`config.mk`:
```
export PLATFORM = ihp-sg13g2
export DESIGN_NAME = output_score_packer
export DESIGN_NICKNAME = d
export VERILOG_FILES = /design/src/rtl/fnn_pkg.sv /design/src/rtl/output_score_packer.sv
export SDC_FILE = /design/constraint.sdc
export NUM_CORES = 1
export LEC_CHECK = 0
export ABC_AREA = 0
export BUFFER_PORTS_ARGS = -buffer_cell sg13g2_buf_2
export CAP_MARGIN = 15
export CORE_UTILIZATION = 25
export CTS_CLUSTER_DIAMETER = 200
export DETAILED_ROUTE_END_ITERATION = 10
export GPL_ROUTABILITY_DRIVEN = 0
export PLACE_DENSITY_LB_ADDON = 0.25
export SKIP_CTS_REPAIR_TIMING = 1
export SLEW_MARGIN = 5
export SYNTH_ARGS = -nofsm -noshare
export SYNTH_HDL_FRONTEND = slang
export SYNTH_SLANG_ARGS = --single-unit
```
`constraint.sdc`:
```
create_clock -name clk -period 1.82 [get_ports clk]
set_input_delay 0.546 -clock clk [delete_from_list [all_inputs] [get_ports clk]]
set_output_delay 0.546 -clock clk [all_outputs]
set_load 0.005 [all_outputs]
```
`src/rtl/fnn_pkg.sv`:
```
// fnn_pkg
// Constants and types shared by the output layer of the network: the score
// packer and the argmax classifier both size themselves from these values.
//   SCORE_W      width of one unsigned class score
//   N_CLASSES    number of class scores per frame
//   CLASS_IDX_W  width of a class index (clog2 of N_CLASSES)
//   VEC_W        width of the packed score vector
//   packer_state_e  COLLECT gathers scores, HOLD presents a finished frame
package fnn_pkg;

  localparam int SCORE_W     = 8;
  localparam int N_CLASSES   = 10;
  localparam int CLASS_IDX_W = 4;
  localparam int VEC_W       = N_CLASSES * SCORE_W;

  typedef enum logic {
    COLLECT = 1'b0,
    HOLD    = 1'b1
  } packer_state_e;

endpackage

```
`src/rtl/output_score_packer.sv`:
```
// output_score_packer
// Serial-to-parallel collector at the output layer. One class score arrives
// per accepted beat; after N_CLASSES beats the whole frame is presented on
// out_vec with out_valid, which acts as the enable of the argmax classifier.
// The frame is held stable until the consumer accepts it.
// Ports:
//   clk        rising-edge clock
//   rst        synchronous active-high reset
//   in_valid   in_data/in_last are valid this cycle
//   in_ready   packer can accept a score this cycle (0 while rst=1)
//   in_data    score of class k, k = beat index within the frame
//   in_last    marks the final score of a frame
//   out_valid  out_vec holds a complete frame
//   out_ready  consumer accepts out_vec this cycle
//   out_vec    score k at bits [SCORE_W*k +: SCORE_W]
//   frame_err  one-cycle pulse on a framing error
module output_score_packer
  import fnn_pkg::*;
(
  input  logic               clk,
  input  logic               rst,
  input  logic               in_valid,
  output logic               in_ready,
  input  logic [SCORE_W-1:0] in_data,
  input  logic               in_last,
  output logic               out_valid,
  input  logic               out_ready,
  output logic [VEC_W-1:0]   out_vec,
  output logic               frame_err
);

  localparam logic [CLASS_IDX_W-1:0] LAST_IDX = CLASS_IDX_W'(N_CLASSES - 1);

  packer_state_e          state_q;
  logic [CLASS_IDX_W-1:0] cnt_q;
  logic [SCORE_W-1:0]     slot_q [N_CLASSES];
  logic                   outValid_q;
  logic                   frameErr_q;
  logic                   beat;

  // Collection and presentation never overlap, so readiness is simply the
  // COLLECT state; reset masks it so nothing is accepted while rst is high.
  assign in_ready = (state_q == COLLECT) && !rst;
  assign beat     = in_valid && in_ready;

  // FSM, beat counter and one-hot slot write all live here so that the
  // frame-close decision and the last slot write happen on the same edge.
  // frame_err defaults low every cycle, which makes it a single-cycle pulse.
  // A closing beat without in_last still delivers the frame but flags it;
  // an in_last before the final slot throws the partial frame away.
  always_ff @(posedge clk) begin
    if (rst) begin
      state_q    <= COLLECT;
      cnt_q      <= '0;
      outValid_q <= 1'b0;
      frameErr_q <= 1'b0;
      for (int k = 0; k < N_CLASSES; k++) begin
        slot_q[k] <= '0;
      end
    end else begin
      frameErr_q <= 1'b0;
      case (state_q)
        COLLECT: begin
          if (beat) begin
            for (int k = 0; k < N_CLASSES; k++) begin
              if (cnt_q == CLASS_IDX_W'(k)) begin
                slot_q[k] <= in_data;
              end
            end
            if (cnt_q == LAST_IDX) begin
              state_q    <= HOLD;
              outValid_q <= 1'b1;
              cnt_q      <= '0;
              frameErr_q <= !in_last;
            end else if (in_last) begin
              cnt_q      <= '0;
              frameErr_q <= 1'b1;
            end else begin
              cnt_q <= cnt_q + CLASS_IDX_W'(1);
            end
          end
        end
        HOLD: begin
          if (out_ready) begin
            state_q    <= COLLECT;
            outValid_q <= 1'b0;
          end
        end
        default: begin
          state_q    <= COLLECT;
          outValid_q <= 1'b0;
        end
      endcase
    end
  end

  // Flatten the slot registers into the packed vector, class 0 in the LSBs.
  always_comb begin
    out_vec = '0;
    for (int k = 0; k < N_CLASSES; k++) begin
      out_vec[SCORE_W*k +: SCORE_W] = slot_q[k];
    end
  end

  assign out_valid = outValid_q;
  assign frame_err = frameErr_q;

endmodule
```
Yosys cells after proc, flatten, opt, wreduce, memory -nomap -nowiden --
Memory sizes are Yosys's and may differ from the RTL's. Index checks and enable logic that the tools add are counted.
Cells by class: add/subtract/negate cells 1, equality and inequality tests 12, muxes and demuxes 72, bitwise operators 12, reductions and logical operators 8
Operator list (count):
- two-way mux 8 bit | 10
- two-way mux 1 bit | 58
- equality test 4 x 3 -> 1 bit, second input constant | 4
- bitwise OR 1 bit | 10
- equality test 4 x 2 -> 1 bit, second input constant | 2
- equality test 4 bit, second input constant | 2
- two-way mux 4 bit | 2
- adder 4 x 1 -> 4 bit, second input constant | 1
- equality test 4 x 1 -> 1 bit, second input constant | 1
- zero test 4 bit | 1
- inequality test 2 bit, second input constant | 2
- one-hot mux 1 bit (2 select lines) | 2
- AND reduction 3 bit | 1
- OR reduction 3 bit | 1
- logical AND 1 bit | 2
- zero test 1 bit | 2
- inequality test 2 x 1 -> 1 bit, second input constant | 1
- inverter 1 bit | 2
- AND reduction 2 bit | 1
Word-level totals: flip-flop bits (word level) 7, memory bits (writable) 80, bits of input ports 13, output and inout port bits 83, memories kept 1
Memories:
- slot_q | depth 10, bits a word 8, read ports 10, clocked after memory_dff 0, write ports 10, line output_score_packer.sv:36 | logic [SCORE_W-1:0] slot_q [N_CLASSES];

Longest topological paths before layout --
Gate-level depths: netlist (run 1).
depth after elaboration 8, mapped depth 7, gate-level depth less buffers 4

Worst setup path after synthesis (run 1) --
Ideal clock, no wire load.
kind in2reg, start in rst, end mem slot_q[1][0], setup time 0.122 ns, arrival 1.341 ns, slack 0.356 ns, stages on the path 5, path through buf_4 > nor2b_1 > nand2_2 > nor4_2 > mux2_1
RTL lines:
- start: declaration | line output_score_packer.sv:21 | input logic rst,
- end: declaration | line output_score_packer.sv:36

Worst setup path after layout (run 1) --
start in rst, end out in_ready
On the way: longest elaborated chain between the ends 2
RTL lines:
- zero test 1 bit | line output_score_packer.sv:43 | assign in_ready = (state_q == COLLECT) && !rst;
- logical AND 1 bit | line output_score_packer.sv:43
- end: declaration | line output_score_packer.sv:23 | output logic in_ready,
Every way passes these cells.

==> impl_metrics.env, run 1 <==
export IMPL_hold_viol=0
export IMPL_fin_crit_sh_pct=81.2
export IMPL_synth_distinct_cells=26
export IMPL_cts_sinks=87
export IMPL_grt_pass1_vias=3052
export IMPL_synth_compound_area_share_pct=2.14
export IMPL_route_detailed_drc=0
export IMPL_yosys_area_share_simple_pct=15.6
export IMPL_yosysTopAreaCellShare_pct=59.9
export IMPL_outcome="complete, but fails checks"
export IMPL_combPwrFrac_pct=3.0
export IMPL_grt_total_usage_pct=5.30
export IMPL_wl_metal4_um=20
export IMPL_start_util_pct=25.5
export IMPL_worst_clock_skew_ns=0.0166
export IMPL_p_sw_share_pct=15.4
export IMPL_synth_most_common_cell="dfrbpq_1"
export IMPL_fanout_violations=1
export IMPL_setup_viol=0
export IMPL_n_fill_cell=1835
export IMPL_vias_per_cell=5.01
export IMPL_synth_xor_area_share_pct=0.612
export IMPL_clk_pin_slew_worst_paths_ns=0.03
export IMPL_setup_tns_final_ns=0
export IMPL_pwr_share_seq_pct=55.5
export IMPL_clkPwrFrac_pct=41.5
export IMPL_antenna_left=0
export IMPL_placed_area_um2=8590
export IMPL_final_area_um2=9390
export IMPL_io_buffers=95
export IMPL_synth_comb_area_leader="multiplexers"
export IMPL_syn_to_final_growth_pct=32.0
export IMPL_critPathMaxStageDelay_ns=0.13
export IMPL_taps=0
export IMPL_cts_tree="built"
export IMPL_ff2ff_path_depth=5
export IMPL_grt_max_degree=17
export IMPL_dieArea_um2=41500
export IMPL_power_switching_uw=728
export IMPL_wl_metal2_um=8260
export IMPL_insertedDiodeCount=0
export IMPL_hpwlAfterDp_um=12200
export IMPL_top_layer_used="Metal4"
export IMPL_final_max_slew_viol_count=0
export IMPL_drt_total_wl_um=16000
export IMPL_die_w_um=204
export IMPL_reg2reg_from="cnt_q[0]$_SDFFE_PP0P_"
export IMPL_cp_slowest_cell="buf_2"
export IMPL_ys_warnings_count=1
export IMPL_drtIter0Drc=74
export IMPL_period_needed_ns=1.48
export IMPL_fin_nets=544
export IMPL_cts_root_buffer="buf_8"
export IMPL_metal3RoutedLength_um=7730
export IMPL_worst_setup_path_end_kind="output pin"
export IMPL_drive_gt1_share_pct=22.1
export IMPL_cap_violations=0
export IMPL_synthTopCellsByCount="dfrbpq_1 (87), nor2b_1 (79), mux2_1 (72)"
export IMPL_maxSlewHeadroom_pct=87.9
export IMPL_pin_count=96
export IMPL_ys_flop_type="dfrbpq_1"
export IMPL_rows=44
export IMPL_hp_start="slot_q[9][2]$_SDFFCE_PN0P_"
export IMPL_insertion_delay_ns=0.31
export IMPL_worst_pin_slew_ns=0.304
export IMPL_ys_ff_latch=87
export IMPL_ys_seq_area_share_pct=59.9
export IMPL_r2r_end="slot_q[3][4]$_SDFFCE_PN0P_"
export IMPL_yosysTopAreaCell="dfrbpq_1"
export IMPL_crit_path_cell_trace="buf_2 > buf_2 > nor2_1 > buf_2"
export IMPL_die_height_um=204
export IMPL_antenna_found_initial=0
export IMPL_rsz0062_at_grt="no"
export IMPL_synthTopCellsByArea="dfrbpq_1 (60%), mux2_1 (18%), nor2b_1 (10%), buf_1 (2.1%), nand2_1 (1.9%)"
export IMPL_cp_start_kind="input port"
export IMPL_crit_type="in -> out"
export IMPL_peakVddDrop_mv=8.52
export IMPL_intPower_uw=4000
export IMPL_hold_class="reg -> reg"
export IMPL_timing_fmax_ghz=0.677
export IMPL_cts_inserted_buffers=17
export IMPL_p_per_area_nw_per_um2=503
export IMPL_critPathRequiredTime_ns=1.27
export IMPL_cts_max_level=4
export IMPL_synthesis_area_um2=7110
export IMPL_min_to="slot_q[9][2]$_SDFFCE_PN0P_"
export IMPL_violations="max-fanout violations"
export IMPL_synth_mux_area_share_pct=18.4
export IMPL_rrSetupSlack_ns=0.60
export IMPL_core_area_um2=27900
export IMPL_crit_arrival_ns=0.93
export IMPL_postSynthCellCount=330
export IMPL_overflow=0
export IMPL_p_leak_uw=1.21
export IMPL_dr_pass1_iters=4
export IMPL_grt_first_pass_wirelength_um=23200
export IMPL_num_vias=2694
export IMPL_cp_max_fo=8
export IMPL_clockBufferDepth=2
export IMPL_wire_per_inst_um=29.8
export IMPL_cpMostUsedCell="buf_2"
export IMPL_avgSynthCellArea_um2=21.6
export IMPL_whs_path_depth=2
area by class of cell:
class | count | area, um^2 | share of cell area (%)
flip-flops and latches | 87 | 4260 | 45.4
tie cells | 87 | 631 | 6.72
inverters | 2 | 10.9 | 0.116
repair buffers | 124 | 1080 | 11.5
clock buffers | 17 | 749 | 7.98
clock inverters | 9 | 49.0 | 0.522
multi-input cells | 212 | 2610 | 27.8
kinds of logic after synthesis:
group                     Yosys count
buffers and inverters              30
DFF                                87
and+or+nand+nor                   122
muxes                              72
xor gates and xnor gates            3
AOI/OAI and AO/OA                  15
other                               1
worst max-delay path, delay by kind of cell:
family	cells	cell delay [ns]
and+or+nand+nor	1	0.06
buffers and inverters	3	0.33
stage by stage:
step | utilization [%] | power [uW] | std cells | setup WS (ns) | hold WS [ns]
2_1_floorplan | - | 2730 | 416 | 0.356 | 0.285
3_3_place_gp | 30.8 | 2800 | 512 | 0.262 | 0.291
3_5_place_dp | 30.8 | 2800 | 512 | 0.232 | 0.296
4_1_cts | 33.6 | 4780 | 538 | 0.329 | 0.304
5_1_grt | 33.6 | 4870 | 538 | 0.297 | 0.324
6_report | 33.6 | 4730 | 538 | 0.343 | 0.302
how the worst max path moves through the flow:
| stage | start | endpoint | slack [ns] | depth (start not counted) |
|---|---|---|---|---|
| after floorplan | rst | slot_q[1][0]$_SDFFCE_PN0P_ | 0.36 | 5 |
| after global placement | rst | slot_q[3][0]$_SDFFCE_PN0P_ | 0.26 | 6 |
| after detailed placement | in_valid | slot_q[3][0]$_SDFFCE_PN0P_ | 0.23 | 6 |
| after CTS | rst | in_ready | 0.33 | 4 |
| after global routing | rst | in_ready | 0.30 | 4 |
| final | rst | in_ready | 0.34 | 4 |
power groups by stage:
stage	sequential, uW	combinational, uW	clock (uW)
finish	2630	143	1960
global route	2630	165	2080
CTS	2630	148	2010
floorplan	2650	83.6	0
global placement	2650	147	0
detailed placement	2650	147	0
metal layers:
metal / vias to the layer above / global-route usage (%)
Metal1: 1487 / -
Metal2: 1199 / 12.3
Metal3: 8 / 9.17
Metal4: 0 / 0
Metal5: - / 0
placed cells by master (no fill, tap or decap), types with 3 or more instances in the layout:
| cell | instances |
|---|---|
| buf_2 | 98 |
| buf_1 | 26 |
| buf_16 | 16 |
| mux2_1 | 72 |
| nor2_1 | 5 |
| inv_1 | 11 |
| o21ai_1 | 9 |
| nand2_1 | 19 |
| xnor2_1 | 3 |
| nor2b_1 | 79 |
| tiehi | 87 |
| and2_1 | 6 |
| dfrbpq_1 | 87 |
sequential cells by signal, summed over array words and instances, names as in the netlist:
register / count
out_valid: 1
slot_q: 80
state_q: 1
frame_err: 1
cnt_q: 4
(Power assumes the default switching activity.)
==> run 2, diff against run 1 <==
Settings changed: ABC_AREA 0 to 1.
Clock period 1.82 ns to 1.25 ns, I/O delays scaled along.
==> run 2 against run 1 <==
  * The run still ends with max-fanout violations unresolved
  * Synthesized area decreased by 1.2%
  * Total power increased by 47%
  * Clock power increased by 45%
  * Wire length increased by 1.5%
  * Setup slack got worse by 0.14 ns
  * Via count increased by 19%
  * Non-clock buffer count increased by 30
  * Register-to-register slack got worse by 0.40 ns
  * Final cell count increased by 19%
  * Critical endpoint unchanged
  * Highest routed layer unchanged
==> impl_metrics.env, run 2 <==
export IMPL_outcome="complete, but fails checks"
export IMPL_violations="max-fanout violations"
export IMPL_rrSetupSlack_ns=0.20
export IMPL_taps=0
export IMPL_dr_pass1_iters=4
export IMPL_drive_gt1_share_pct=23.5
export IMPL_period_needed_ns=1.05
export IMPL_final_max_slew_viol_count=0
export IMPL_ys_flop_type="dfrbpq_1"
export IMPL_drt_total_wl_um=16300
export IMPL_overflow=0
export IMPL_mostFrequentLayoutCells="nand3_1 (107), buf_2 (106), dfrbpq_1 (87), tiehi (87), nand2_1 (80)"
export IMPL_cts_max_level=4
export IMPL_fin_hold_ws_ns=0.256
export IMPL_pin_count=96
export IMPL_p_per_area_nw_per_um2=723
export IMPL_rsz0062_at_grt="no"
export IMPL_antenna_found_initial=0
export IMPL_place_ws_ns=-0.0557
export IMPL_crit_type="reg -> out"
export IMPL_synthesis_area_um2=7030
export IMPL_insertion_delay_ns=0.30
export IMPL_crit_arrival_ns=0.68
export IMPL_dieArea_um2=41100
export IMPL_cts_inserted_buffers=17
export IMPL_postSynthCellCount=408
export IMPL_r2r_end="slot_q[6][4]$_SDFFCE_PN0P_"
export IMPL_worst_pin_slew_ns=0.200
export IMPL_layout_cells_most_common="nand3_1"
export IMPL_max_flop_register="slot_q"
export IMPL_io_buffers=95
export IMPL_hpwlAfterDp_um=12800
export IMPL_worst_setup_path_end_kind="output pin"
export IMPL_drtIter0Drc=133
export IMPL_route_detailed_drc=0
export IMPL_ff2ff_path_depth=7
export IMPL_hold_viol=0
export IMPL_start_util_pct=25.9
export IMPL_p_leak_uw=1.15
export IMPL_yosysTopAreaCell="dfrbpq_1"
export IMPL_avgSynthCellArea_um2=17.2
export IMPL_largest_reg_flops=80
export IMPL_synth_xor_area_share_pct=0.207
export IMPL_synth_comb_area_leader="simple AND/OR/NAND/NOR gates"
export IMPL_yosys_area_share_simple_pct=29.5
export IMPL_grt_max_degree=17
export IMPL_hp_start="in_data[0]"
export IMPL_cp_max_fo=4
export IMPL_grt_first_pass_wirelength_um=24700
export IMPL_synthTopCellsByArea="dfrbpq_1 (61%), nand3_1 (14%), nand2_1 (8.3%), nand2b_1 (5.3%), buf_1 (2.2%)"
export IMPL_synth_mux_area_share_pct=0
export IMPL_grt_pass1_vias=3448
export IMPL_largest_registers="slot_q (80), cnt_q (4)"
export IMPL_grt_total_usage_pct=5.52
export IMPL_clockBufferDepth=2
export IMPL_fanout_violations=1
export IMPL_die_w_um=203
export IMPL_reg2reg_from="cnt_q[2]$_SDFFE_PP0P_"
export IMPL_ys_ff_latch=87
export IMPL_critPathRequiredTime_ns=0.88
export IMPL_num_vias=3207
export IMPL_ys_seq_area_share_pct=60.7
export IMPL_clk_pin_slew_worst_paths_ns=0.03
export IMPL_rows=43
export IMPL_core_area_um2=27200
export IMPL_cap_violations=0
export IMPL_synthTopCellsByCount="nand3_1 (107), dfrbpq_1 (87), nand2_1 (80)"
export IMPL_synth_distinct_cells=20
export IMPL_syn_to_final_growth_pct=36.5
export IMPL_worst_clock_skew_ns=0.00471
export IMPL_finalWorstSetupSlack_ns=0.199
export IMPL_synth_most_common_cell="nand3_1"
export IMPL_cts_root_buffer="buf_8"
export IMPL_vias_per_cell=5.02
export IMPL_yosysTopAreaCellShare_pct=60.7
export IMPL_whs_path_depth=3
export IMPL_min_to="slot_q[6][0]$_SDFFCE_PN0P_"
export IMPL_cts_tree="built"
export IMPL_wire_per_inst_um=25.4
export IMPL_synth_compound_area_share_pct=3.02
export IMPL_insertedDiodeCount=0
export IMPL_fin_nets=645
export IMPL_cp_start_kind="register"
export IMPL_antenna_left=0
export IMPL_peakVddDrop_mv=6.73
export IMPL_die_height_um=203
export IMPL_fin_crit_sh_pct=84.1
export IMPL_setup_viol=0
export IMPL_maxSlewHeadroom_pct=92.0
export IMPL_timing_fmax_ghz=0.952
export IMPL_hold_class="in -> reg"
export IMPL_ys_warnings_count=1
export IMPL_cts_sinks=87
## run 2: changes by cell type in the layout (fill, tap and decap cells not counted), moves of 13 or more
| cell | previous run | this run |
|---|---|---|
| nor2b_1 | 79 | 0 |
| nand2b_1 | 2 | 41 |
| mux2_1 | 72 | 0 |
| buf_4 | 0 | 13 |
| nand2_1 | 19 | 80 |
| inv_1 | 11 | 25 |
| nand3_1 | 2 | 107 |
## run 2: logic make-up after synthesis
family | after synthesis
compound gates | 23
xor+xnor | 1
buf+inv | 52
flops | 87
other cells | 1
simple gates | 244
## run 2: cell type report
| cell class | count | area, um^2 |
|---|---|---|
| clock inverters | 9 | 49.0 |
| flip-flops and latches | 87 | 4260 |
| fillers | 1777 | 17600 |
| multi-input cells | 268 | 2300 |
| clock buffers | 17 | 749 |
| inverters | 17 | 98.0 |
| tie cells | 87 | 631 |
| repair buffers | 154 | 1500 |
## run 2: where the power goes
part	total [uW]	internal (uW)	switching [uW]
Combinational	246	88.4	158
Sequential	3840	3820	16.1
Clock	2850	1940	908
Total	6930	5850	1080
## run 2: metal layers
layer / vias to the layer above / wire length, um / global-route usage [%]
Metal5: - / 0 / 0
Metal4: 0 / 142 / 0
Metal3: 38 / 7310 / 9.08
Metal2: 1393 / 8800 / 13.5
Metal1: 1776 / - / -
## run 2: metrics by stage
step	area, um^2	power (uW)	TNS [ns]	utilization, %	std cells
2_1_floorplan	7650	4000	0	-	494
3_3_place_gp	8790	4120	-0.136	32.4	612
3_5_place_dp	8790	4120	-0.479	32.4	613
4_1_cts	9590	7000	0	35.3	639
5_1_grt	9590	7140	0	35.3	639
6_report	9590	6930	0	35.3	639
## run 2: how the worst max path moves through the flow
| stage | startpoint | end | slack, ns | cells after the start |
|---|---|---|---|---|
| floorplan | rst | slot_q[9][0]$_SDFFCE_PN0P_ | 0.09 | 6 |
| finish | state_q$_SDFF_PP0_ | in_ready | 0.20 | 2 |
| global route | cnt_q[2]$_SDFFE_PP0P_ | slot_q[6][3]$_SDFFCE_PN0P_ | 0.09 | 7 |
| global placement | in_valid | slot_q[6][1]$_SDFFCE_PN0P_ | -0.03 | 9 |
| detailed placement | rst | slot_q[0][1]$_SDFFCE_PN0P_ | -0.06 | 8 |
| CTS | state_q$_SDFF_PP0_ | in_ready | 0.17 | 2 |
## run 2: worst max-delay path: stages (launching register included)
cell	delay [ns]
dfrbpq_1	0.21
nor2_2	0.08
buf_2	0.09
